## config.mk

```make
export PLATFORM = asap7
export DESIGN_NAME = typing_game_sched
export DESIGN_NICKNAME = d
export VERILOG_FILES = /design/src/rtl/typing_game_sched.sv
export SDC_FILE = /design/constraint.sdc
export NUM_CORES = 1
export LEC_CHECK = 0
export ABC_AREA = 0
export BUFFER_PORTS_ARGS = -buffer_cell BUFx2_ASAP7_75t_R
export CORE_ASPECT_RATIO = 0.6
export CORE_MARGIN = 0.75
export CORE_UTILIZATION = 57
export CORNER = BC
export DETAILED_ROUTE_END_ITERATION = 6
export MAX_ROUTING_LAYER = M5
export PLACE_DENSITY_LB_ADDON = 0.1
export SYNTH_ARGS = -nofsm -noshare
export SYNTH_HDL_FRONTEND = slang
export SYNTH_SLANG_ARGS = --single-unit
```

## constraint.sdc

```tcl
# times in ps, capacitances in fF
create_clock -name clk -period 1150 [get_ports clk]
set_input_delay 0 -clock clk [delete_from_list [all_inputs] [get_ports clk]]
set_output_delay 0 -clock clk [all_outputs]
set_load 3 [all_outputs]
```

## src/rtl/typing_game_sched.sv

```systemverilog
// rtl/typing_game_sched.sv - slot pool scheduler and WELCOME/PLAY/OVER FSM for the falling-character typing game
module typing_game_sched #(
    parameter int NSLOTS      = 8,
    parameter int LOWER_BOUND = 480,
    parameter int SCORE_MAX   = 255,
    localparam int IW         = $clog2(NSLOTS)
) (
    input  logic          clk,
    input  logic          rst_n,
    input  logic          start,
    input  logic          spawn_valid,
    input  logic [7:0]    spawn_ascii,
    input  logic [9:0]    spawn_col,
    input  logic [8:0]    spawn_row,
    input  logic [2:0]    spawn_speed,
    output logic          spawn_ready,
    input  logic          tick,
    input  logic          key_valid,
    input  logic [7:0]    key_ascii,
    input  logic [IW-1:0] rd_idx,
    output logic          rd_live,
    output logic [7:0]    rd_ascii,
    output logic [9:0]    rd_col,
    output logic [9:0]    rd_row,
    output logic [1:0]    state,
    output logic [7:0]    score,
    output logic          gameover,
    output logic          hit
);
    typedef enum logic [1:0] {
        S_WELCOME = 2'd0,
        S_PLAY    = 2'd1,
        S_OVER    = 2'd2
    } state_t;

    localparam logic [9:0] ROW_LIMIT = 10'(LOWER_BOUND);
    localparam logic [7:0] SCORE_TOP = 8'(SCORE_MAX);

    state_t cur_state, nxt_state;

    logic [NSLOTS-1:0] live;
    logic [7:0]        slot_ascii [NSLOTS];
    logic [9:0]        slot_col   [NSLOTS];
    logic [9:0]        slot_row   [NSLOTS];
    logic [2:0]        slot_speed [NSLOTS];

    logic              match;
    logic [IW-1:0]     victim;
    logic [9:0]        victim_row;
    logic              any_free;
    logic [IW-1:0]     free_idx;
    logic [9:0]        adv_row [NSLOTS];
    logic [NSLOTS-1:0] movers;
    logic              reach_bottom;
    logic              in_play;

    assign in_play = (cur_state == S_PLAY);

    // Victim is the lowest-on-screen matching slot; strict compare keeps the lowest index on ties.
    always_comb begin
        match      = 1'b0;
        victim     = '0;
        victim_row = '0;
        for (int i = 0; i < NSLOTS; i++) begin
            if (key_valid && live[i] && (slot_ascii[i] == key_ascii) &&
                (!match || (slot_row[i] > victim_row))) begin
                match      = 1'b1;
                victim     = IW'(i);
                victim_row = slot_row[i];
            end
        end
    end

    always_comb begin
        any_free = 1'b0;
        free_idx = '0;
        for (int i = 0; i < NSLOTS; i++) begin
            if (!live[i] && !any_free) begin
                any_free = 1'b1;
                free_idx = IW'(i);
            end
        end
    end

    always_comb begin
        reach_bottom = 1'b0;
        movers       = '0;
        for (int i = 0; i < NSLOTS; i++) begin
            adv_row[i] = slot_row[i] + ((slot_speed[i] == 3'd0) ? 10'd1 : {7'd0, slot_speed[i]});
            movers[i]  = tick && live[i] && !(match && (victim == IW'(i)));
            if (movers[i] && (adv_row[i] >= ROW_LIMIT)) begin
                reach_bottom = 1'b1;
            end
        end
    end

    assign spawn_ready = in_play && any_free;

    always_comb begin
        nxt_state = cur_state;
        case (cur_state)
            S_WELCOME: if (start)        nxt_state = S_PLAY;
            S_PLAY:    if (reach_bottom) nxt_state = S_OVER;
            S_OVER:    if (start)        nxt_state = S_WELCOME;
            default:                     nxt_state = S_WELCOME;
        endcase
    end

    always_ff @(posedge clk or negedge rst_n) begin
        if (!rst_n) begin
            cur_state <= S_WELCOME;
        end else begin
            cur_state <= nxt_state;
        end
    end

    always_ff @(posedge clk or negedge rst_n) begin
        if (!rst_n) begin
            live  <= '0;
            score <= '0;
            hit   <= 1'b0;
            for (int i = 0; i < NSLOTS; i++) begin
                slot_ascii[i] <= '0;
                slot_col[i]   <= '0;
                slot_row[i]   <= '0;
                slot_speed[i] <= '0;
            end
        end else begin
            hit <= 1'b0;
            if ((cur_state == S_WELCOME) && start) begin
                live  <= '0;
                score <= '0;
                for (int i = 0; i < NSLOTS; i++) begin
                    slot_ascii[i] <= '0;
                    slot_col[i]   <= '0;
                    slot_row[i]   <= '0;
                    slot_speed[i] <= '0;
                end
            end else if (in_play) begin
                for (int i = 0; i < NSLOTS; i++) begin
                    if (movers[i]) begin
                        slot_row[i] <= adv_row[i];
                    end
                end
                if (match) begin
                    live[victim]       <= 1'b0;
                    slot_ascii[victim] <= '0;
                    slot_col[victim]   <= '0;
                    slot_row[victim]   <= '0;
                    slot_speed[victim] <= '0;
                    hit                <= 1'b1;
                    if (score < SCORE_TOP) begin
                        score <= score + 8'd1;
                    end
                end
                // free_idx comes from live at cycle start, so it never aliases the victim.
                if (spawn_valid && any_free) begin
                    live[free_idx]       <= 1'b1;
                    slot_ascii[free_idx] <= spawn_ascii;
                    slot_col[free_idx]   <= spawn_col;
                    slot_row[free_idx]   <= {1'b0, spawn_row};
                    slot_speed[free_idx] <= spawn_speed;
                end
            end
        end
    end

    assign rd_live  = live[rd_idx];
    assign rd_ascii = rd_live ? slot_ascii[rd_idx] : 8'd0;
    assign rd_col   = rd_live ? slot_col[rd_idx]   : 10'd0;
    assign rd_row   = rd_live ? slot_row[rd_idx]   : 10'd0;

    assign state    = cur_state;
    assign gameover = (cur_state == S_OVER);

endmodule

```

### Word-level counts from Yosys, hierarchy flattened

Cells that the tools add are included.

| cells by class | value |
|---|---|
| $add $sub $neg | 9 |
| magnitude comparators | 26 |
| eq/ne operators | 20 |
| muxes and demuxes | 152 |
| bitwise operators | 13 |
| reduce and logical (&&, ||, !) cells | 119 |

Operator list:

| kind | count |
|---|---|
| 2-to-1 mux 80 bit | 12 |
| 2-to-1 mux 10 bit | 39 |
| 2-to-1 mux 64 bit | 6 |
| bitwise AND 80 bit | 2 |
| bitwise mux 80 bit | 2 |
| 2-to-1 mux 24 bit | 6 |
| 2-to-1 mux 8 bit | 15 |
| adder 10 x 3 -> 10 bit | 8 |
| >= comparator 10 x 9 -> 1 bit, second input constant | 8 |
| NOT 80 bit | 1 |
| greater-than comparator 10 bit | 7 |
| logical AND 1 bit | 69 |
| bitwise AND 64 bit | 1 |
| bitwise mux 64 bit | 1 |
| == test 8 bit | 8 |
| NOT 64 bit | 1 |
| 2-to-1 mux 3 bit | 21 |
| binary-select mux 10 bit (select 3 bit) | 2 |
| demux 10 bit (select 3 bit) | 2 |
| demux 8 bit (select 3 bit) | 2 |
| 2-to-1 mux 1 bit | 32 |
| logical NOT 1 bit | 28 |
| logical NOT 3 bit | 9 |
| bitwise AND 24 bit | 1 |
| other kinds (28) | 56 |

| storage, ports and cells | value |
|---|---|
| bits in registers | 267 |
| input bits | 47 |
| output and inout port bits | 42 |

### Logic depth before layout (Yosys ltp)

Gate-level depths: netlist (run 1).

| depth | value |
|---|---|
| depth after elaboration | 46 |
| mapped depth | 53 |
| gate-level depth less buffers | 42 |

### Worst setup path after synthesis (run 1)

No wires, ideal clock.

| timing path | value |
|---|---|
| kind | flip-flop to flip-flop |
| start | register slot_ascii[59] in the netlist's numbering |
| end | register slot_speed[17] in the netlist's numbering |
| library setup time | 14.9 ps |
| arrival time | 1,202.3 ps |
| setup slack | -67.2 ps |
| cell stages (with the launch flop) | 50 |
| clock period less this slack | 1,217.2 ps |
| cell sequence | DFFASRHQNx1 XNOR2x2 OR4x1 BUFx3 OR4x1 AO22x2 OA211x2 AOI211x1 AO211x2 OA21x2 XNOR2x2 AND4x1 AND4x2 AOI21x1 BUFx4f OA211x2 OR4x1 OR5x1 [... 14 more ...] AND2x4 BUFx12f OA21x2 XNOR2x2 AND5x1 AOI21x1 BUFx2 OA211x2 AOI211x1 OA211x2 AND4x1 AO221x2 AND2x4 OR2x2 AND3x2 OR2x2 BUFx3 AO32x1 |

| between the ends | value |
|---|---|
| longest elaborated chain between the ends | 45 |
| elaborated cells between the ends (all ways) | 67 |
| those cells by class | 9 x order compare; 1 x eq/ne; 31 x mux; 3 x bitwise; 23 x reduce/logical |

Ends and longest elaborated chain:

| item | RTL line | source |
|---|---|---|
| from (decl) | 42 | `logic [7:0] slot_ascii [NSLOTS];` |
| from (signal, indexed assignment) | 159 | `slot_ascii[free_idx] <= spawn_ascii;` |
| == test 8 bit (*) | 65 | `if (key_valid && live[i] && (slot_ascii[i] == key_ascii) &&` |
| logical AND 1 bit (*) | 65 |  |
| 2-to-1 mux 10 bit / 2-to-1 mux 1 bit (equally long branches) | 65 |  |
| greater-than comparator 10 bit / logical NOT 1 bit (equally long branches) | 66 | `(!match \|\| (slot_row[i] > victim_row))) begin` |
| logical OR 1 bit | 66 |  |
| logical AND 1 bit | 65 |  |
| 2-to-1 mux 10 bit / 2-to-1 mux 1 bit (equally long branches) | 65 |  |
| greater-than comparator 10 bit / logical NOT 1 bit (equally long branches) | 66 |  |
| [... 29 more ...] | -- |  |
| bitwise AND 24 bit (no line) | -- |  |
| 2-to-1 mux 24 bit (*) | 145 | `if (match) begin` |
| 2-to-1 mux 24 bit (*) | 139 | `end else if (in_play) begin` |
| 2-to-1 mux 24 bit (*) | 130 | `if ((cur_state == S_WELCOME) && start) begin` |
| bitwise mux 24 bit | 162 | `slot_speed[free_idx] <= spawn_speed;` |
| 2-to-1 mux 24 bit (*) | 157 | `if (spawn_valid && any_free) begin` |
| 2-to-1 mux 24 bit (*) | 139 |  |
| 2-to-1 mux 24 bit (*) | 130 |  |
| to (signal, indexed assignment) | 162 |  |
| to (decl) | 45 | `logic [2:0] slot_speed [NSLOTS];` |

Every way passes the cells marked *; elsewhere a longest branch is shown, timed or not. The select of a mux whose other input is x is not followed.
A chain may end at the register's enable or synchronous reset.

### Final worst setup path (run 1)

| timing path | value |
|---|---|
| start | register slot_ascii[63] in the netlist's numbering |
| end | register slot_col[53] in the netlist's numbering |

| between the ends | value |
|---|---|
| longest elaborated chain between the ends | 45 |
| elaborated cells between the ends (all ways) | 67 |
| those cells by class | 9 x order compare; 1 x eq/ne; 31 x mux; 3 x bitwise; 23 x reduce/logical |

Ends and longest elaborated chain:

| item | RTL line | source |
|---|---|---|
| == test 8 bit (*) | 65 |  |
| logical AND 1 bit (*) | 65 |  |
| 2-to-1 mux 10 bit / 2-to-1 mux 1 bit (equally long branches) | 65 |  |
| greater-than comparator 10 bit / logical NOT 1 bit (equally long branches) | 66 |  |
| logical OR 1 bit | 66 |  |
| logical AND 1 bit | 65 |  |
| 2-to-1 mux 10 bit / 2-to-1 mux 1 bit (equally long branches) | 65 |  |
| greater-than comparator 10 bit / logical NOT 1 bit (equally long branches) | 66 |  |
| [... 29 more ...] | -- |  |
| bitwise AND 80 bit (no line) | -- |  |
| 2-to-1 mux 80 bit (*) | 145 |  |
| 2-to-1 mux 80 bit (*) | 139 |  |
| 2-to-1 mux 80 bit (*) | 130 |  |
| bitwise mux 80 bit | 160 | `slot_col[free_idx] <= spawn_col;` |
| 2-to-1 mux 80 bit (*) | 157 |  |
| 2-to-1 mux 80 bit (*) | 139 |  |
| 2-to-1 mux 80 bit (*) | 130 |  |
| to (signal, indexed assignment) | 160 |  |
| to (decl) | 43 | `logic [9:0] slot_col [NSLOTS];` |

Marked as above.

==> flow_metrics.py, run 1 <==
metrics = {
    "outcome": {
        "status": "finished with violations",
        "violations": "slew limit, setup timing",
    },
    "clock_network": {
        "cts_buffers": 16,
        "htreeDepth": 1,
        "cts_tree": "done",
        "clockBufferDepth": 3,
        "cts_sinks": 267,
        "clock-root-buffer": "BUFx8",
        "path_clk_slew_ps": 18,
        "clk_latency_ps": 71,
    },
    "hold_path": {
        "hp-class": "input pin to register",
    },
    "sta": {
        "final_max_slew_viol_count": 17,
        "tightest_slew_ps": 331,
        "finalHoldViolCount": 0,
        "setup_ws_ps": -96.5,
        "slew_headroom": -0.0345,
        "setup_viol": 258,
        "worst_hold_slack_ps": 0.799,
        "min_period_ps": 1247,
        "fin_setup_tns_ps": -21525,
        "skew_ps": 9.05,
        "period_share": 1.08,
        "max_freq_mhz": 802,
        "rsz0062_at_grt": "yes",
    },
    "power": {
        "pwr_density_cell_nw_per_um2": 3730,
        "irDropWorstVdd_mv": 1.95,
        "leakage_nw": 268,
        "total_power_mw": 1.48,
    },
    "placed_design": {
        "gp_congestion": 0.730,
        "dp_hpwl_um": 8040,
        "placement.io_buffers": 88,
    },
    "critical_path": {
        "crit_end": "slot_col[53]",
        "crit_fanout": 9,
        "critPathCaptureType": "register",
        "arrival_ps": 1298,
        "cp.required_ps": 1201,
        "critPathMaxStageDelay_ps": 50,
        "worstReg2RegEnd": "slot_col[53]",
        "crit_type": "register to register",
        "r2r-start": "slot_ascii[63]",
        "crit_start": "slot_ascii[63]",
        "worst_path_max_delay_cell": "OR5x2",
        "critPathLaunchType": "register",
        "r2r_cells": 52,
        "worst-r2r-setup-slack_ps": -97,
        "crit_top_cell": "OA211x2",
    },
    "cells_and_area": {
        "final_common_cell": "INVx1",
        "drive_gt1_frac": 0.385,
        "nets": 3362,
        "antenna-diode-count": 0,
        "layout_common_cells": "INVx1, BUFx3, DFFASRHQNx1, TIEHIx1, NAND2x1",
        "syn_to_final_growth_pct": 19.2,
    },
    "synth": {
        "synthArstFlopShare": 1.00,
        "synthFlopType": "DFFASRHQNx1",
        "synthAdderAreaFrac": 0.0169,
        "synth_area_um2": 333,
        "synth-seq-area-share": 0.304,
        "synth_xor_area_frac": 0.0526,
        "synth_cell_types": 53,
        "ys_seq_elements": 267,
        "synth_comb_area_leader": "compound AO/OA/AOI/OAI gates",
        "synthSimpleGateAreaFrac": 0.223,
        "synth_compound_area_frac": 0.310,
        "synthCells": 2643,
        "avgSynthCellArea_um2": 0.126,
        "ys_warn_count": 1,
    },
    "die": {
        "die_area_um2": 662,
        "coreArea_um2": 580,
        "rows": 69,
        "fp.dieH_um": 20.2,
        "dieWidth_um": 32.7,
        "pin_count": 89,
        "start_util": 0.574,
    },
    "drt": {
        "remaining_drc_errors": 0,
        "viasPerCell": 9.24,
        "drtIter0Drc": 1270,
        "via_count": 32186,
        "routed_wl_um": 11700,
        "drt_pass1_iterations": 5,
        "postRouteAntennaNets": 0,
        "wl_per_cell_um": 3.35,
    },
    "flow_run": {
        "drv_cap": 0,
    },
    "global_route": {
        "grt_max_degree": 142,
        "use_m3": 0.367,
        "top_usage_layer": "M2",
        "grt_pass1_wl_um": 16600,
        "use_m4": 0.123,
        "grt_use_total": 0.265,
        "m2_usage": 0.494,
        "gr-total-overflow": 0,
        "grt_pass1_vias": 26946,
    },
}
==> metrics by stage <==
| step | utilization | instance area [um2] | worst slack, ps | instances |
|---|---|---|---|---|
| after floorplan | - | 347 | -62.9 | 2909 |
| after global placement | 0.636 | 369 | -76.6 | 3251 |
| after detailed placement | 0.636 | 369 | -94.5 | 3251 |
| after CTS | 0.681 | 395 | -74.7 | 3469 |
| after global routing | 0.685 | 397 | -107 | 3482 |
| final | 0.685 | 397 | -96.5 | 3482 |
==> synth_stat cells (3+ instances only) <==
cell         number  area share
OR2x2            53       0.014
BUFx4f            5      0.0018
XNOR2x1           4      0.0021
AOI211x1         10      0.0053
OA31x2            4      0.0026
DFFASRHQNx1     267        0.30
OA21x2           71       0.022
OAI22x1          17      0.0074
AOI22x1          14      0.0061
NOR3x1           10      0.0048
NOR2x1           49       0.013
XNOR2x2          92       0.044
OAI21x1          36       0.013
AO211x2          17       0.012
AO22x1           14      0.0055
AND4x1           25      0.0077
AND2x2          111       0.029
OR3x1           135       0.035
OA22x2           10      0.0044
INVx1           313       0.041
NAND3x1           7      0.0034
OA211x2         182       0.064
AO31x2            3      0.0021
FAx1             16      0.0098
AO21x1          179       0.047
AOI21x1          46       0.016
AND2x4            4      0.0018
AND3x1          102       0.027
AND5x1            9      0.0032
AO221x1          20      0.0088
BUFx3            25      0.0066
NAND2x1         240       0.063
BUFx2           191       0.042
AO33x2            6      0.0026
AO222x2          15      0.0079
OR4x1            48       0.015
XOR2x2           13      0.0063
OR5x1            12      0.0042
MAJx2            18      0.0071
AO32x1          230       0.081
==> per-layer routing <==
layer	wire (um)	vias to the layer above
M1	-	10652
M2	3530	16972
M3	5050	4236
M4	2850	326
M5	226	0
M6	0	0
M7	0	-
==> report_power, final <==
group          switching [mW]  internal (mW)
registers              0.0612          0.289
clock network           0.141          0.150
logic                   0.450          0.389
==> final cells by class <==
type | count | area [um2]
clock buffers | 23 | 6.02
clock inverters | 5 | 0.773
fillers | 2961 | 183
inverters | 313 | 13.7
multi-input cells | 1854 | 207
flip-flops and latches | 267 | 101
well taps | 173 | 5.04
tie cells | 267 | 11.7
repair buffers | 580 | 51.9
==> logic make-up after synthesis <==
kind of cell / count (synthesis)
AND/OR/NAND/NOR: 812
buffers and inverters: 537
adder cells (fa/ha/maj): 34
flip-flops: 267
other: 1
XOR/XNOR: 109
AO/OA/AOI/OAI: 883
==> flip-flops by register name, indices dropped and copies added (netlist names) <==
| register | count |
|---|---|
| slot_col | 80 |
| slot_ascii | 64 |
| live | 8 |
| slot_row | 80 |
| state | 2 |
| score | 8 |
| slot_speed | 24 |
| hit | 1 |
==> worst min-delay path by stage <==
stage                   start              to  slack (ps)  cells after the start
2_1_floorplan           rst_n             hit         -17                      0
3_3_place_gp     spawn_col[9]    slot_col[29]          26                      2
3_5_place_dp     spawn_col[9]    slot_col[29]          26                      2
4_1_cts        spawn_ascii[2]  slot_ascii[42]         0.1                      6
5_1_grt          spawn_row[8]    slot_row[68]           2                      7
6_report         spawn_row[8]    slot_row[68]         0.8                      7
==> worst max-delay path, delay by kind of cell (launching register included) <==
kind | cells | cell delay, ps
buf+inv | 10 | 170
flops | 1 | 45
simple gates | 18 | 460
fa+ha+maj | 1 | 20
compound gates | 21 | 457
xor+xnor | 2 | 53
==> timing repair <==
item	CTS	global route
setup buffers	45	7
endpoints found under the setup margin	258	258
hold endpoints to repair	337	2
cloned	23	4
hold buffers	123	1
pin swaps	81	18
Note: power is estimated with default switching activity, not from simulation.
==> run 2: changes to the inputs <==
- CORE_UTILIZATION: 57 -> 60
- clock period: 1150 -> 1330 ps (I/O delays scaled with it)
==> run 2 against run 1 <==
The flow finishes with violations (slew limit). Via count decreased by 5.8%. Total power decreased by 21%. Cell count decreased by 8.7%. Critical path depth decreased by 6. Fmax decreased by 5.6%. Die area decreased by 4.7%. Core utilization decreased by 2.1 points. Wire length decreased by 7.5%. Register-to-register slack improved by 110 ps. Largest power group unchanged. Worst hold slack about the same.
==> flow_metrics.py, run 2 (synthesized netlist as in run 1, its figures left out) <==
metrics = {
    "global_route": {
        "top_usage_layer": "M2",
        "m2_usage": 0.483,
        "grt_use_total": 0.256,
        "grt_pass1_vias": 24846,
        "gr-total-overflow": 0,
        "use_m4": 0.106,
        "use_m3": 0.357,
        "grt_max_degree": 124,
        "grt_pass1_wl_um": 15300,
    },
    "cells_and_area": {
        "fin_cells": 3178,
        "nFillCells": 2917,
        "nets": 3063,
        "drive_gt1_frac": 0.316,
        "final_common_cell": "INVx1",
        "antenna-diode-count": 0,
        "top_regs": "slot_col (80), slot_row (80), slot_ascii (64)",
        "stdcell_area_um2": 365,
        "syn_to_final_growth_pct": 9.53,
        "layout_common_cells": "INVx1, DFFASRHQNx1, TIEHIx1",
    },
    "critical_path": {
        "critPathCaptureType": "register",
        "crit_fanout": 15,
        "critPathMaxStageDelay_ps": 49,
        "arrival_ps": 1370,
        "crit_type": "register to register",
        "worst_path_max_delay_cell": "OR5x2",
        "cp.required_ps": 1380,
        "crit_top_cell": "OA211x2",
        "worst-r2r-setup-slack_ps": 10,
        "critPathLaunchType": "register",
    },
    "drt": {
        "m3_length_um": 4660,
        "viasPerCell": 9.54,
        "route.m4.wl_um": 2560,
        "routed_wl_um": 10800,
        "drtIter0Drc": 1064,
        "via_count": 30307,
        "wl_per_cell_um": 3.39,
        "postRouteAntennaNets": 0,
        "drt_pass1_iterations": 6,
        "wl_m2_um": 3340,
        "remaining_drc_errors": 0,
    },
    "clock_network": {
        "cts_buffers": 16,
        "path_clk_slew_ps": 16,
        "cts_tree": "done",
        "clockBufferDepth": 3,
        "clk_latency_ps": 69,
        "htreeDepth": 1,
        "cts_sinks": 267,
        "clock-root-buffer": "BUFx8",
    },
    "die": {
        "die_area_um2": 631,
        "dieWidth_um": 31.9,
        "rows": 67,
        "start_util": 0.606,
        "fp.dieH_um": 19.8,
        "coreArea_um2": 550,
        "pin_count": 89,
    },
    "sta": {
        "slew_headroom": -0.0631,
        "period_share": 0.993,
        "min_period_ps": 1320,
        "max_freq_mhz": 757,
        "rsz0062_at_grt": "no",
        "finalHoldViolCount": 0,
        "skew_ps": 8.12,
        "final_max_slew_viol_count": 31,
        "setup_viol": 0,
        "tightest_slew_ps": 340,
        "fin_setup_tns_ps": 0,
    },
    "outcome": {
        "status": "finished with violations",
        "violations": "slew limit",
    },
    "power": {
        "seq_power_share": 0.267,
        "power.switching_mw": 0.528,
        "pwr_density_cell_nw_per_um2": 3200,
        "comb_power_share": 0.509,
        "clockPowerShare": 0.224,
        "irDropWorstVdd_mv": 1.78,
        "p_int_mw": 0.639,
        "leakage_nw": 219,
        "p_sw_frac": 0.453,
    },
    "placed_design": {
        "gp_congestion": 0.759,
        "place_area_um2": 344,
        "dp_hpwl_um": 7540,
        "placement.io_buffers": 88,
        "dp.cells": 2993,
    },
    "flow_run": {
        "drv_cap": 0,
    },
    "hold_path": {
        "hp-class": "input pin to async pin",
    },
}
## run 2: changes by cell type in the layout (fill, tap and decap cells not counted), sizes merged
cell     previous run  this run
BUF               603       317
OR2                62        53
AND2              118       115
CKINVDC             1         3
INV               317       315
AO21              181       182
OAI21              37        36
OR4                49        48
## run 2: stage by stage
step / hold WS (ps) / utilization / power, mW / worst slack (ps)
2_1_floorplan: -16.9 / - / 0.778 / 113
3_3_place_gp: 21.7 / 0.626 / 0.863 / 0.0789
3_5_place_dp: 23.1 / 0.626 / 0.868 / -27.4
4_1_cts: 0.326 / 0.659 / 1.14 / 2.86
5_1_grt: 1.08 / 0.664 / 1.19 / 0.730
6_report: 0.784 / 0.664 / 1.17 / 9.58
## run 2: final cells by class
cell class	instances	area (um2)	share of cell area
multi-input cells	1841	202	0.555
flip-flops and latches	267	101	0.277
repair buffers	294	23.4	0.0641
inverters	313	13.7	0.0375
tie cells	267	11.7	0.0320
clock buffers	23	6.36	0.0174
well taps	168	4.90	0.0134
clock inverters	5	1.28	0.00352
## run 2: timing repair
action,4_1_cts,5_1_grt
pin swaps,1,6
cloned,0,3
hold buffers,136,0
endpoints found under the setup margin,159,233
setup buffers,3,15
endpoints found under the hold margin,336,0
## run 2: power by group through the flow
stage                     clock [mW]  sequential [mW]  combinational [mW]
after floorplan                    0            0.287               0.490
after global placement             0            0.314               0.549
after detailed placement           0            0.314               0.554
after CTS                      0.260            0.309               0.567
after global routing           0.269            0.313               0.605
final                          0.262            0.311               0.595
## run 2: worst paths after layout
| check | from | to | cells past startpoint |
|---|---|---|---|
| worst max register to register | slot_ascii[61] | state[0] | 46 |
| max in group asynchronous | rst_n | slot_ascii[34] | 6 |
| worst min-delay path | rst_n | slot_ascii[30] | 5 |
| worst max-delay path | slot_ascii[61] | state[0] | 46 |
| worst min register to register | slot_col[70] | slot_col[70] | 1 |
| min in group clk | spawn_row[7] | slot_row[37] | 5 |
## run 2: critical path, delay by kind of cell (launching register included)
| family | cells | cell delay (ps) |
|---|---|---|
| compound gates | 21 | 525 |
| simple gates | 17 | 521 |
| buf+inv | 4 | 91 |
| xor+xnor | 3 | 67 |
| flops | 1 | 48 |
| fa+ha+maj | 1 | 19 |
## run 2: metal layers
metal	share of wire	vias up
M7	0	-
M6	0	0
M5	0.021	0
M4	0.24	306
M3	0.43	3795
M2	0.31	16170
M1	-	10036
